### src/rtl/switch_event_gen.sv
// Push-switch conditioning: two-flop synchroniser, debounce, and press/hold-to-repeat
// event generation. Every channel is an independent copy of the same pipeline.
module switch_event_gen #(
  parameter int unsigned NUM_SWITCHES   = 3,
  parameter int unsigned DEBOUNCE_LIMIT = 25000,
  parameter int unsigned HOLD_LIMIT     = 12500000,
  parameter int unsigned REPEAT_LIMIT   = 2500000,
  parameter int unsigned REPEAT_EN      = 1
) (
  input  logic                    i_Clk,
  input  logic                    i_Rst_L,
  input  logic [NUM_SWITCHES-1:0] i_Switch,
  output logic [NUM_SWITCHES-1:0] o_Level,
  output logic [NUM_SWITCHES-1:0] o_Press,
  output logic [NUM_SWITCHES-1:0] o_Repeat
);

  localparam int unsigned DB_W   = $clog2(DEBOUNCE_LIMIT);
  localparam int unsigned HC_MAX = (HOLD_LIMIT > REPEAT_LIMIT) ? HOLD_LIMIT : REPEAT_LIMIT;
  localparam int unsigned HC_W   = $clog2(HC_MAX);

  localparam logic [DB_W-1:0] DB_TC   = DB_W'(DEBOUNCE_LIMIT - 1);
  localparam logic [HC_W-1:0] HOLD_TC = HC_W'(HOLD_LIMIT - 1);
  localparam logic [HC_W-1:0] REP_TC  = HC_W'(REPEAT_LIMIT - 1);
  localparam logic            RPT_ON  = (REPEAT_EN != 0);

  typedef enum logic [1:0] {
    IDLE   = 2'd0,
    HOLD   = 2'd1,
    REPEAT = 2'd2
  } state_t;

  for (genvar g = 0; g < int'(NUM_SWITCHES); g++) begin : g_ch
    logic            s_meta;
    logic            s_sync;
    logic [DB_W-1:0] db_cnt;
    logic            level;
    logic            db_tc_c;
    logic            rise_c;
    logic            fall_c;

    state_t          state_q;
    state_t          state_d;
    logic [HC_W-1:0] hold_cnt_q;
    logic [HC_W-1:0] hold_cnt_d;
    logic            press_q;
    logic            press_d;
    logic            rep_q;
    logic            rep_d;

    // Level flips on the edge where the mismatch has lasted DEBOUNCE_LIMIT cycles
    assign db_tc_c = (s_sync != level) && (db_cnt == DB_TC);
    assign rise_c  = db_tc_c && !level;
    assign fall_c  = db_tc_c && level;

    // Synchroniser and debounce counter
    always_ff @(posedge i_Clk or negedge i_Rst_L) begin
      if (!i_Rst_L) begin
        s_meta <= 1'b0;
        s_sync <= 1'b0;
        db_cnt <= '0;
        level  <= 1'b0;
      end else begin
        s_meta <= i_Switch[g];
        s_sync <= s_meta;
        if (s_sync == level) begin
          db_cnt <= '0;
        end else if (db_tc_c) begin
          db_cnt <= '0;
          level  <= ~level;
        end else begin
          db_cnt <= db_cnt + DB_W'(1);
        end
      end
    end

    // Event FSM state, shared hold/repeat counter and output pulse registers
    always_ff @(posedge i_Clk or negedge i_Rst_L) begin
      if (!i_Rst_L) begin
        state_q    <= IDLE;
        hold_cnt_q <= '0;
        press_q    <= 1'b0;
        rep_q      <= 1'b0;
      end else begin
        state_q    <= state_d;
        hold_cnt_q <= hold_cnt_d;
        press_q    <= press_d;
        rep_q      <= rep_d;
      end
    end

    // Next-state: release always wins over a coincident repeat terminal count
    always_comb begin
      state_d    = state_q;
      hold_cnt_d = hold_cnt_q;
      press_d    = 1'b0;
      rep_d      = 1'b0;
      case (state_q)
        IDLE: begin
          if (rise_c) begin
            state_d    = HOLD;
            hold_cnt_d = '0;
            press_d    = 1'b1;
          end
        end
        HOLD: begin
          if (fall_c) begin
            state_d    = IDLE;
            hold_cnt_d = '0;
          end else if (hold_cnt_q == HOLD_TC) begin
            if (RPT_ON) begin
              state_d    = REPEAT;
              hold_cnt_d = '0;
              press_d    = 1'b1;
              rep_d      = 1'b1;
            end
          end else begin
            hold_cnt_d = hold_cnt_q + HC_W'(1);
          end
        end
        REPEAT: begin
          if (fall_c) begin
            state_d    = IDLE;
            hold_cnt_d = '0;
          end else if (hold_cnt_q == REP_TC) begin
            hold_cnt_d = '0;
            press_d    = 1'b1;
            rep_d      = 1'b1;
          end else begin
            hold_cnt_d = hold_cnt_q + HC_W'(1);
          end
        end
        default: begin
          state_d    = IDLE;
          hold_cnt_d = '0;
        end
      endcase
    end

    assign o_Level[g]  = level;
    assign o_Press[g]  = press_q;
    assign o_Repeat[g] = rep_q;
  end

endmodule
### config.mk
export PLATFORM = asap7
export DESIGN_NAME = switch_event_gen
export DESIGN_NICKNAME = d
export VERILOG_FILES = /design/src/rtl/switch_event_gen.sv
export SDC_FILE = /design/constraint.sdc
export NUM_CORES = 1
export LEC_CHECK = 0
export ABC_CLOCK_PERIOD_IN_PS = 840
export BUFFER_PORTS_ARGS = -buffer_cell BUFx4_ASAP7_75t_R
export CAP_MARGIN = 5
export CORE_ASPECT_RATIO = 0.7
export CORE_MARGIN = 1.5
export CORE_UTILIZATION = 55
export CORNER = BC
export DETAILED_ROUTE_END_ITERATION = 10
export PLACE_DENSITY_LB_ADDON = 0.15
export RECOVER_POWER = 50
export SLEW_MARGIN = 20
export SYNTH_ARGS = -nofsm -noshare
export SYNTH_HDL_FRONTEND = slang
export SYNTH_SLANG_ARGS = --single-unit
### constraint.sdc
# times in ps, capacitances in fF
create_clock -name i_Clk -period 840 [get_ports i_Clk]
set_input_delay 84 -clock i_Clk [delete_from_list [all_inputs] [get_ports i_Clk]]
set_output_delay 84 -clock i_Clk [all_outputs]
set_load 1 [all_outputs]
# After elaboration in Yosys (flattened, before gate mapping)
# Cells that the tools add are included.
# totals
ff_bits	138
input_bits	5
output_inout_bits	9
word_cells	147
# op_classes
n_addsub	6
eq_ne	30
muxes	60
n_bitwise	6
n_reduce_logical	21
# op_table
operator	n
two-way mux 24 bit	15
case mux 24 bit (3 select lines)	3
two-way mux 15 bit	6
adder 24 x 1 -> 24 bit, second input constant	3
== test 24 x 22 -> 1 bit, second input constant	3
== test 24 bit, second input constant	3
adder 15 x 1 -> 15 bit, second input constant	3
== test 15 bit, second input constant	3
two-way mux 2 bit	12
case mux 2 bit (3 select lines)	3
two-way mux 1 bit	15
!= test 2 bit, second input constant	6
logical AND 1 bit	9
!= test 3 bit, second input constant	3
case mux 1 bit (3 select lines)	3
AND reduction 3 bit	3
== test 2 x 1 -> 1 bit, second input constant	3
== test 2 bit, second input constant	3
logical NOT 2 bit	3
NOT 1 bit	6
case mux 1 bit (2 select lines)	3
AND reduction 2 bit	3
== test 1 bit	3
logical NOT 1 bit	3
!= test 1 bit	3

# Longest topological paths before layout
# Gate-level depths: netlist of the first run.
# logic_depth
ltp_word	5
depth_mapped	9
mapped_depth_nobuf	7

# Least setup slack after synthesis of the first run
# OpenSTA, ideal clock, no wires.
# synth_path
path_kind	register -> register
start	register g_ch[2].hold_cnt_q[0]
end	register g_ch[2].hold_cnt_q[23]
setup_ps	5.3
t_arrival_ps	270.7
t_required_ps	834.7
slack_ps	564.0
stages_incl_launch_ff	8
n_path_buf	0
synth_period_minus_slack_ps	276.0
cell_sequence	DFFASRHQNx1 OR5x1 OR3x2 OR3x2 OR4x2 OR5x1 AO21x1 OA21x2
# synth_via
elab_chain_cells	4
word_cells_on_any_way	8
classes_between	1 x add/sub; 2 x eq/ne; 5 x mux
# synth_rtl
element	line_no	source
start: declaration	44	logic [HC_W-1:0] hold_cnt_q;
start signal: assignment	86	hold_cnt_q <= hold_cnt_d;
adder 24 x 1 -> 24 bit (tied with other cells)	118, 130	
two-way mux 24 bit, on equally long branches	125, 110	
two-way mux 24 bit, on equally long branches	122, 107	
case mux 24 bit (3 select lines) *	98	case (state_q)
# Mark *: on every way between the ends. The rest lies on a longest branch, timed or not.
# A chain may end at the register's enable or synchronous reset.

# Final worst setup path of the first run
# layout_path
start	register g_ch[1].hold_cnt_q[11]
end	register g_ch[1].hold_cnt_q[19]
# layout_via
elab_chain_cells	4
word_cells_on_any_way	8
classes_between	1 x add/sub; 2 x eq/ne; 5 x mux
# layout_rtl
element	line_no
start: declaration	44
start signal: assignment	86
adder 24 x 1 -> 24 bit (tied with other cells)	118, 130
two-way mux 24 bit, on equally long branches	125, 110
two-way mux 24 bit, on equally long branches	122, 107
case mux 24 bit (3 select lines) *	98
# Marks and branches as above.

==> metrics.txt, run 1 <==
status=complete, no violations; total number of vias=7491; first-pass GRT wire length=3.15 mm; routed wl M4=around 190 um; WHS=21.2 ps; WL M2=759 um; Area growth syn-to-layout=13.0%; Vias/cell=7.37; maximum clock insertion buffer count=2; Worst setup EP type=flip-flop; share of cells above drive strength 1=18.1%; synthesized area=110 um^2; Num CTS Buffers=17; Detailed Routing Iterations Pass 1=4; Lkg Pwr=just under 60 nW; synthesized flop and latch total=roughly 140; Detail Route Antenna Nets=0; # port buffers=13; worst hold path class=in -> reg; HPWL after DPL=1.30 mm; die height=14.8 um; CP required=897 ps; hold buffers post-CTS=0; Iter 0 DRT Violations=266; postcts setup bufs=0; die width=about 20 um; internal power=0.272 mW; unrepaired setup endpoints after global routing=false; Residual DRC=0; part of the power in the clock network=60.7%; crit path kind=reg -> reg; number of different library cells in the post-synthesis netlist=32; Gate Count Post-Synth=778; H-tree levels=4; register area share after synthesis=between 40% and 50%; switching share of power=33.2%; Ports=14; commonest non-fill, non-tap cells in the layout=DFFASRHQNx1 (138), TIEHIx1 (138), INVx1 (104), AND3x1 (75), AO21x1 (60); GRT Total Usage=8.06%; largest net degree at the start of global routing=83; Setup Viol. Count Final=0; post-route cell area=124 um^2; Slew headroom=a little over an eighth; Critical Path Most Common Cell=OR5x1; gpl congestion=0.581; register area=52.3 um^2; Worst-path clk slew=18 ps; fmax=3150 MHz; worst slack, placed=~530 ps; Worst-Margin Slew=278 ps; grt total ovfl=0; MaxCap Viol Count=0; initial core utilization=between 50% and 60%; sw power=0.135 mW; Arr. time, crit path=375 ps; Worst Skew=approximately 5.9 ps; n_diodes=0; die area=approximately 290 um^2; Filler cells=941; routed wl M3=897 um; worst-skew pair later-pin latency=65 ps; setup_tns=0 ps; Comb power frac=4.4%; Final Hold Viols=0; nets=between 900 and 1000; yosys warns=1; Site Rows=43; total core area=196 um^2; CTS resizes=0; dpl cell area=117 um^2; CP Cell Sequence=OR5x1 > OR5x1 > OR5x1 > NAND3x1 > AOI21x1 > BUFx6f > AO21x1 > OA21x2; DR WL/cell=around 1.8 um; CTS tree=done; share of power burned in registers=34.9%; PD cells=3290 nW/um^2; fin worst setup slack=about 520 ps; count of final max-slew check failures=0; CP max FO=18; root buffer cell=BUFx4; fin crit period=318 ps; Mapped Avg Cell Area=0.141 um^2; Max stage delay cell, worst path=DFFASRHQNx1; vias in the first global route=6785; Max IR drop VDD=roughly 1.6 mV; crit share post-route=37.8%; area occupied by multi-input gates=50.2 um^2; CP max stage delay=around 60 ps; CP Launch Type=flip-flop; Routed Wire Length=1.87 mm; CTS sink cnt=between 100 and 150
==> critical path, delay by kind of cell, from the launching register on <==
family | cells | cell delay, ps
AOI/OAI and AO/OA | 3 | 78
and+or+nand+nor | 4 | 138
DFF | 1 | 60
buffers and inverters | 1 | 30
==> state kept, by name (all words and copies together), names as in the netlist <==
signal	count
g_ch.s_sync	3
g_ch.press_q	3
g_ch.state_q	6
g_ch.hold_cnt_q	72
g_ch.rep_q	3
g_ch.s_meta	3
g_ch.level	3
g_ch.db_cnt	45
==> through the flow <==
| stage | std cells | power, mW | util (%) |
|---|---|---|---|
| floorplan | 915 | 0.157 | - |
| global placement | 983 | 0.163 | 59.8 |
| detailed placement | 984 | 0.164 | 59.9 |
| CTS | 1016 | 0.411 | 63.3 |
| global route | 1016 | 0.420 | 63.3 |
| finish | 1016 | 0.408 | 63.3 |
==> Yosys cell counts <==
cell type / number / share of area [%]
BUFx3: 6 / 0.48
OR3x1: 39 / 3.1
OA21x2: 26 / 2.4
TIEHIx1: 1 / 0.040
OAI22x1: 1 / 0.13
AND3x1: 75 / 6.0
NOR3x1: 1 / 0.15
AO21x1: 60 / 4.8
OA22x2: 1 / 0.13
BUFx2: 26 / 1.7
AND4x1: 23 / 2.1
AO22x1: 2 / 0.24
AND2x2: 34 / 2.7
OR3x2: 4 / 0.37
DFFASRHQNx1: 138 / 48
AND5x1: 8 / 0.85
NOR2x1: 22 / 1.8
OAI21x1: 26 / 2.8
AOI21x1: 11 / 1.2
NAND3x1: 3 / 0.44
AOI221x1: 1 / 0.19
AO221x1: 5 / 0.67
NAND2x1: 49 / 3.9
OR2x2: 24 / 1.9
OA211x2: 6 / 0.64
XNOR2x2: 14 / 2.1
AO32x1: 2 / 0.21
OR5x1: 22 / 2.3
INVx1: 104 / 4.2
OR4x2: 1 / 0.11
XOR2x2: 11 / 1.6
OR4x1: 32 / 3.0
==> final timing paths <==
kind	slack, ps	cells past startpoint	end	startpoint
setup / recovery	522	8	g_ch[1].hold_cnt_q[19]	g_ch[1].hold_cnt_q[11]
hold / removal	21	1	g_ch[2].s_meta	i_Switch[2]
setup reg to reg	522	8	g_ch[1].hold_cnt_q[19]	g_ch[1].hold_cnt_q[11]
hold reg to reg	32	1	g_ch[1].s_sync	g_ch[1].s_meta
max in group asynchronous	585	2	g_ch[0].hold_cnt_q[21]	i_Rst_L
min in group asynchronous	77	1	g_ch[0].db_cnt[1]	i_Rst_L
==> area by class of cell <==
type	count	area share, %
clock inverters	14	2.57
inverters	104	3.68
flip-flops and latches	138	42.3
well taps	86	2.03
multi-input cells	503	40.6
tie cells	138	4.88
clock buffers	18	2.78
repair buffers	15	1.23
==> kinds of logic (layout without fill, tap and decap cells) <==
family	after synthesis	count (layout)	synth area share, %
other cells	1	138	0.0399
xor+xnor	25	25	3.66
simple gates	337	337	28.8
buf+inv	136	151	6.36
compound gates	141	141	13.4
flops	138	138	47.8
==> power by group through the flow <==
stage                     Combinational [mW]  Sequential, mW  Clock (mW)
final                                 0.0178           0.142       0.247
after global routing                  0.0192           0.143       0.258
after CTS                             0.0177           0.143       0.250
after detailed placement              0.0176           0.146           0
after global placement                0.0174           0.146           0
after floorplan                       0.0115           0.146           0
==> routing by layer <==
metal  global-route usage, %  part of all wire (%)
M2                      20.3                    41
M3                      15.3                    48
M4                      2.32                    10
M5                      1.64                   1.4
M6                         0                     0
M7                         0                     0
Power figures use the tool's default switching activity.
==> run 2, diff against run 1 <==
--- a/config.mk
+++ b/config.mk
@@ -5,7 +5,7 @@
 export SDC_FILE = /design/constraint.sdc
 export NUM_CORES = 1
 export LEC_CHECK = 0
-export ABC_CLOCK_PERIOD_IN_PS = 840
+export ABC_CLOCK_PERIOD_IN_PS = 300
 export BUFFER_PORTS_ARGS = -buffer_cell BUFx4_ASAP7_75t_R
 export CAP_MARGIN = 5
 export CORE_ASPECT_RATIO = 0.7
==> constraint.sdc (replaced) <==
# times in ps, capacitances in fF
create_clock -name i_Clk -period 300 [get_ports i_Clk]
set_input_delay 30 -clock i_Clk [delete_from_list [all_inputs] [get_ports i_Clk]]
set_output_delay 30 -clock i_Clk [all_outputs]
set_load 1 [all_outputs]
==> run 2 against run 1 <==
Net effect: the run now ends with negative hold slack, max-slew violations unresolved; largest power group unchanged; first-iteration DRC count up 7.1%; utilization up 1.0 points; highest routed layer unchanged; worst setup slack worse by 510 ps; critical path type unchanged; via count up 1.9%.
==> metrics.txt, run 2 (synthesis results as in run 1) <==
Detailed Routing Iterations Pass 1=4 (unchanged); die area=294 um^2 (unchanged); CP startpoint=g_ch[1].hold_cnt_q[10]; failing checks=negative hold slack, max-slew violations; nets=950 (+3.0%); FF-to-FF path depth=8 (unchanged); count of final max-slew check failures=10 (+10); Final Hold Viols=1 (+1); GRT Total Usage=7.97% (-0.093 points); Critical Path Most Common Cell=OR5x1; root buffer cell=BUFx4; Num CTS Buffers=17 (unchanged); Max stage delay cell, worst path=DFFASRHQNx1; CP max stage delay=51 ps (-9 ps); WHS=-0.0767 ps (-21.3 ps); Setup Viol. Count Final=0 (unchanged); die height=14.8 um (unchanged); WL M2=769 um (+1.3%); crit share post-route=94.5% (+57 points); Site Rows=43 (unchanged); CP Cell Sequence=OR5x1 > OR5x1 > OR5x1 > NAND3x1 > AOI21x1 > BUFx6f > AND5x1 > AO21x1; Arr. time, crit path=340 ps (-35 ps); Lkg Pwr=61.6 nW (+5.5%); worst hold path class=in -> async; HPWL after DPL=1.31 mm (+1.2%); maximum clock insertion buffer count=2 (unchanged); commonest non-fill, non-tap cells in the layout=DFFASRHQNx1 (138), TIEHIx1 (138), INVx1 (104), AND3x1 (75), AO21x1 (60); fmax=3530 MHz (+12%); grt total ovfl=0 (unchanged); die width=19.9 um (unchanged); total core area=196 um^2 (unchanged); fin crit period=284 ps (-34.3 ps); H-tree levels=4 (unchanged); fin worst setup slack=16.4 ps (-506 ps); DR WL/cell=1.78 um (-3.2%); Iter 0 DRT Violations=285 (+7.1%); CTS resizes=0 (unchanged); crit path kind=reg -> reg; cell family with most CP delay=simple AND/OR/NAND/NOR gates; share of cells above drive strength 1=20.5% (+2.4 points); CP required=357 ps (-541 ps); Slew headroom=-0.304% (-13 points); worst slack, placed=19.9 ps (-512 ps); reg-to-reg endpoint=g_ch[1].hold_cnt_q[3]; Bufs and invs on worst path=1 (unchanged); Worst Skew=4.75 ps (-1.11 ps); CTS sink cnt=138 (unchanged); Routed Wire Length=1.86 mm (-0.53%); routed wl M3=893 um (-0.45%); routed wl M4=168 um (-10%); Ports=14 (unchanged); vias in the first global route=6931 (+2.2%); MaxCap Viol Count=0 (unchanged); max FFs per register=72 (unchanged); largest net degree at the start of global routing=75 (-9.6%); Residual DRC=0 (unchanged); Detail Route Antenna Nets=0 (unchanged); initial core utilization=56.0% (unchanged); CP Launch Type=flip-flop; Vias/cell=7.31 (-0.82%); Worst-Margin Slew=321 ps (+43.0 ps); register with the most flip-flops=g_ch.hold_cnt_q; total number of vias=7634 (+1.9%); gpl congestion=0.578 (-0.46%); # port buffers=13 (unchanged); Worst-path clk slew=16 ps (-2 ps); Worst setup EP type=flip-flop; CP max FO=34 (+16); status=finished, violations left; top flop regs=g_ch.hold_cnt_q x72, g_ch.db_cnt x45, g_ch.state_q x6; worst reg2reg startpoint=g_ch[1].hold_cnt_q[10]; Max IR drop VDD=7.03 mV (+330%); unrepaired setup endpoints after global routing=false; worst-skew pair later-pin latency=63 ps (-2 ps); register-to-register setup slack=16 ps (-506 ps); Area growth syn-to-layout=14.8%; setup_tns=0 ps (unchanged); PD cells=9190 nW/um^2 (+180%); CTS tree=done; n_diodes=0 (unchanged); first-pass GRT wire length=3.11 mm (-1.1%)
run 2: layout make-up:
| class | instances | area [um^2] |
|---|---|---|
| clock buffer | 18 | 3.54 |
| clock inverter | 14 | 2.77 |
| fill | 1048 | 69.8 |
| inverter | 104 | 4.55 |
| multi-input combinational | 503 | 50.2 |
| sequential | 138 | 52.3 |
| tap | 86 | 2.51 |
| tie | 138 | 6.04 |
| timing repair buffer | 43 | 3.86 |
run 2: worst max-delay path by stage:
stage,slack (ps),cells after the start,end
3_5_place_dp,20,7,g_ch[2].hold_cnt_q[23]
5_1_grt,11,7,g_ch[2].hold_cnt_q[23]
4_1_cts,18,7,g_ch[2].hold_cnt_q[23]
2_1_floorplan,24,7,g_ch[2].hold_cnt_q[23]
6_report,16,8,g_ch[1].hold_cnt_q[3]
3_3_place_gp,23,7,g_ch[2].hold_cnt_q[23]
run 2: layer usage:
metal  track usage [%]  part of all wire [%]
M3                15.6                    48
M2                19.7                    41
M7                   0                     0
M4                2.16                   9.0
M6                   0                     0
M5                1.64                   1.5
run 2: repair_timing:
item | 4_1_cts | 5_1_grt
setup endpoints to repair | 0 | 0
endpoints found under the hold margin | 50 | 0
hold buffers | 10 | 0
setup buffers | 0 | 0
run 2: per-stage QoR:
| step | power [mW] | hold slack, ps | instances | area (um^2) | util, % |
|---|---|---|---|---|---|
| after detailed placement | 0.459 | 31.8 | 1002 | 119 | 60.8 |
| final | 1.16 | -0.0767 | 1044 | 126 | 64.3 |
| after floorplan | 0.440 | 13.1 | 915 | 116 | - |
| after global routing | 1.19 | 1.46 | 1044 | 126 | 64.3 |
| after global placement | 0.458 | 31.0 | 1002 | 119 | 60.8 |
| after CTS | 1.16 | 2.15 | 1044 | 126 | 64.4 |
run 2: power by group:
| part | switching, mW | internal [mW] | total, mW |
|---|---|---|---|
| Combinational | 0.0390 | 0.0146 | 0.0537 |
| Sequential | 0.00581 | 0.393 | 0.398 |
| Clock | 0.336 | 0.369 | 0.704 |
| Total | 0.380 | 0.776 | 1.16 |
==> run 3, diff against run 2 <==
--- a/config.mk
+++ b/config.mk
@@ -13,8 +13,9 @@
 export CORE_UTILIZATION = 55
 export CORNER = BC
 export DETAILED_ROUTE_END_ITERATION = 10
-export PLACE_DENSITY_LB_ADDON = 0.15
+export PLACE_DENSITY = 0.73
 export RECOVER_POWER = 50
+export REMOVE_ABC_BUFFERS = 1
 export SLEW_MARGIN = 20
 export SYNTH_ARGS = -nofsm -noshare
 export SYNTH_HDL_FRONTEND = slang
==> run 3 against run 2 <==
Net effect: the flow finishes with violations (max-slew violations); design area decreased by 0.51%; fmax is 1.0% lower; register-to-register slack got worse by 3 ps; die area unchanged; utilization fell by 0.33 points; count of clock-buffer cells in the layout up 10; via count grew 2.1%; combinational power is essentially flat; cell count increased by 0.48%; first-iteration DRC count up 6.3%; critical path type unchanged; critical endpoint is now g_ch[1].hold_cnt_q[9]; largest power group unchanged.
==> metrics.txt, run 3 (synthesis results as in run 1) <==
PD cells=9480 nW/um^2 (+3.1%); WHS=8.38 ps (+8.45 ps); HPWL after DPL=1.38 mm (+5.0%); Worst-Margin Slew=360 ps (+39.3 ps); register with the most flip-flops=g_ch.hold_cnt_q; worst-skew pair later-pin latency=62 ps (about the same); postcts setup bufs=0 (unchanged); CP required=357 ps (about the same); commonest non-fill, non-tap cells in the layout=DFFASRHQNx1 (138), TIEHIx1 (138), INVx1 (104), AND3x1 (75), AO21x1 (60); Residual DRC=0 (unchanged); n_diodes=0 (unchanged); max FFs per register=72 (unchanged); die width=19.9 um (unchanged); CTS resizes=0 (unchanged); worst reg2reg startpoint=g_ch[1].hold_cnt_q[13]; CTS sink cnt=138 (unchanged); die area=294 um^2 (unchanged); Hold Path Cell Cnt=4; CP max FO=27 (-21%); sw power=0.314 mW (-17%); reg-to-reg endpoint=g_ch[1].hold_cnt_q[9]; Detail Route Antenna Nets=0 (unchanged); initial core utilization=56.0% (unchanged); status=finished, violations left; worst hold path class=in -> reg; Worst Skew=3.68 ps (-1.06 ps); Worst-path clk slew=11 ps (-4 ps); Area growth syn-to-layout=14.3%; Vias/cell=7.43 (+1.6%); unrepaired setup endpoints after global routing=false; fmax=3490 MHz (-1.0%); CP startpoint=g_ch[1].hold_cnt_q[13]; Worst setup EP type=flip-flop; gpl congestion=0.566 (-2.1%); share of power burned in registers=33.7% (-0.8 points); total number of vias=7794 (+2.1%); vias in the first global route=7094 (+2.4%); GRT Total Usage=8.28% (+0.31 points); die height=14.8 um (unchanged); CP Launch Type=flip-flop; Routed Wire Length=1.94 mm (+4.0%); root buffer cell=BUFx4; Num CTS Buffers=17 (unchanged); hold buffers post-CTS=10 (unchanged); fin crit period=286 ps (+2.90 ps); crit share post-route=95.5% (+0.97 points); CTS tree=done; Lkg Pwr=62.3 nW (+1.1%); Site Rows=43 (unchanged); Detailed Routing Iterations Pass 1=4 (unchanged); # port buffers=13 (unchanged); grt total ovfl=0 (unchanged); Final Hold Viols=0 (-1); switching share of power=26.5% (-6.4 points); Comb power frac=4.6% (about the same); first-pass GRT wire length=3.23 mm (+3.7%); largest net degree at the start of global routing=86 (+15%); hold_sp=i_Switch[0]; failing checks=max-slew violations; Setup Viol. Count Final=0 (unchanged); setup_tns=0 ps (unchanged); MaxCap Viol Count=0 (unchanged); Slew headroom=-12.6% (-12 points); part of the power in the clock network=61.8% (+0.9 points); Arr. time, crit path=343 ps (+3 ps); top flop regs=g_ch.hold_cnt_q x72, g_ch.db_cnt x45, g_ch.state_q x6; share of cells above drive strength 1=20.9% (+0.41 points); count of final max-slew check failures=54 (+44); register-to-register setup slack=14 ps (-3 ps); FF-to-FF path depth=8 (unchanged); crit path kind=reg -> reg; Min-Delay Endpoint=g_ch[0].s_meta; Max IR drop VDD=5.10 mV (-27%); DR WL/cell=1.85 um (+3.5%); internal power=0.872 mW (+12%); Iter 0 DRT Violations=303 (+6.3%); total core area=196 um^2 (unchanged); maximum clock insertion buffer count=2 (unchanged); H-tree levels=4 (unchanged); nets=955 (+0.53%); Ports=14 (unchanged)
==> run 3: power by group through the flow <==
stage | clock network (mW) | logic, mW | registers (mW)
2_1_floorplan | 0 | 0.0318 | 0.408
3_3_place_gp | 0 | 0.0504 | 0.408
3_5_place_dp | 0 | 0.0508 | 0.408
4_1_cts | 0.741 | 0.0538 | 0.399
5_1_grt | 0.764 | 0.0581 | 0.399
6_report | 0.733 | 0.0540 | 0.399
==> run 3: worst max-delay path: stages (launching register included) <==
cell and delay (ps):
DFFASRHQNx1 51, OR5x1 38, OR5x1 34, OR5x1 41
NAND3x1 24, AOI21x1 13, BUFx3 27, AND5x1 29
AO21x1 15
==> run 3: per-layer routing <==
metal	GRT usage, %	up-vias	share of wire, %	wire, um
M7	0	-	0	0
M6	0	0	0	0
M5	1.54	0	1.2	24
M4	2.35	33	9.6	186
M3	16.4	473	49	957
M2	20.2	4383	40	768
M1	-	2905	-	-
==> run 3: layout make-up <==
type	instances	area, um^2
multi-input cells	503	50.2
clock inverters	4	0.306
repair buffers	48	4.17
clock buffers	28	5.06
tie cells	138	6.04
well taps	86	2.51
fillers	994	70.5
inverters	104	4.55
flip-flops and latches	138	52.3
==> run 3: through the flow <==
stage	utilization, %	worst slack [ps]	power (mW)	cell area [um^2]	cells
after global placement	60.9	23.1	0.458	119	1006
final	64.0	13.5	1.19	125	1049
after detailed placement	60.9	18.9	0.459	119	1006
after global routing	64.0	8.04	1.22	125	1049
after CTS	64.0	15.3	1.19	125	1048
after floorplan	-	2.13	0.440	113	883
==> run 3: how the worst max path moves through the flow <==
stage	endpoint	cells after the start	slack, ps
floorplan	g_ch[1].hold_cnt_q[18]	7	2
CTS	g_ch[2].hold_cnt_q[23]	7	15
finish	g_ch[1].hold_cnt_q[9]	8	14
detailed placement	g_ch[2].hold_cnt_q[23]	7	19
global route	g_ch[2].hold_cnt_q[23]	7	8
global placement	g_ch[2].hold_cnt_q[23]	7	23
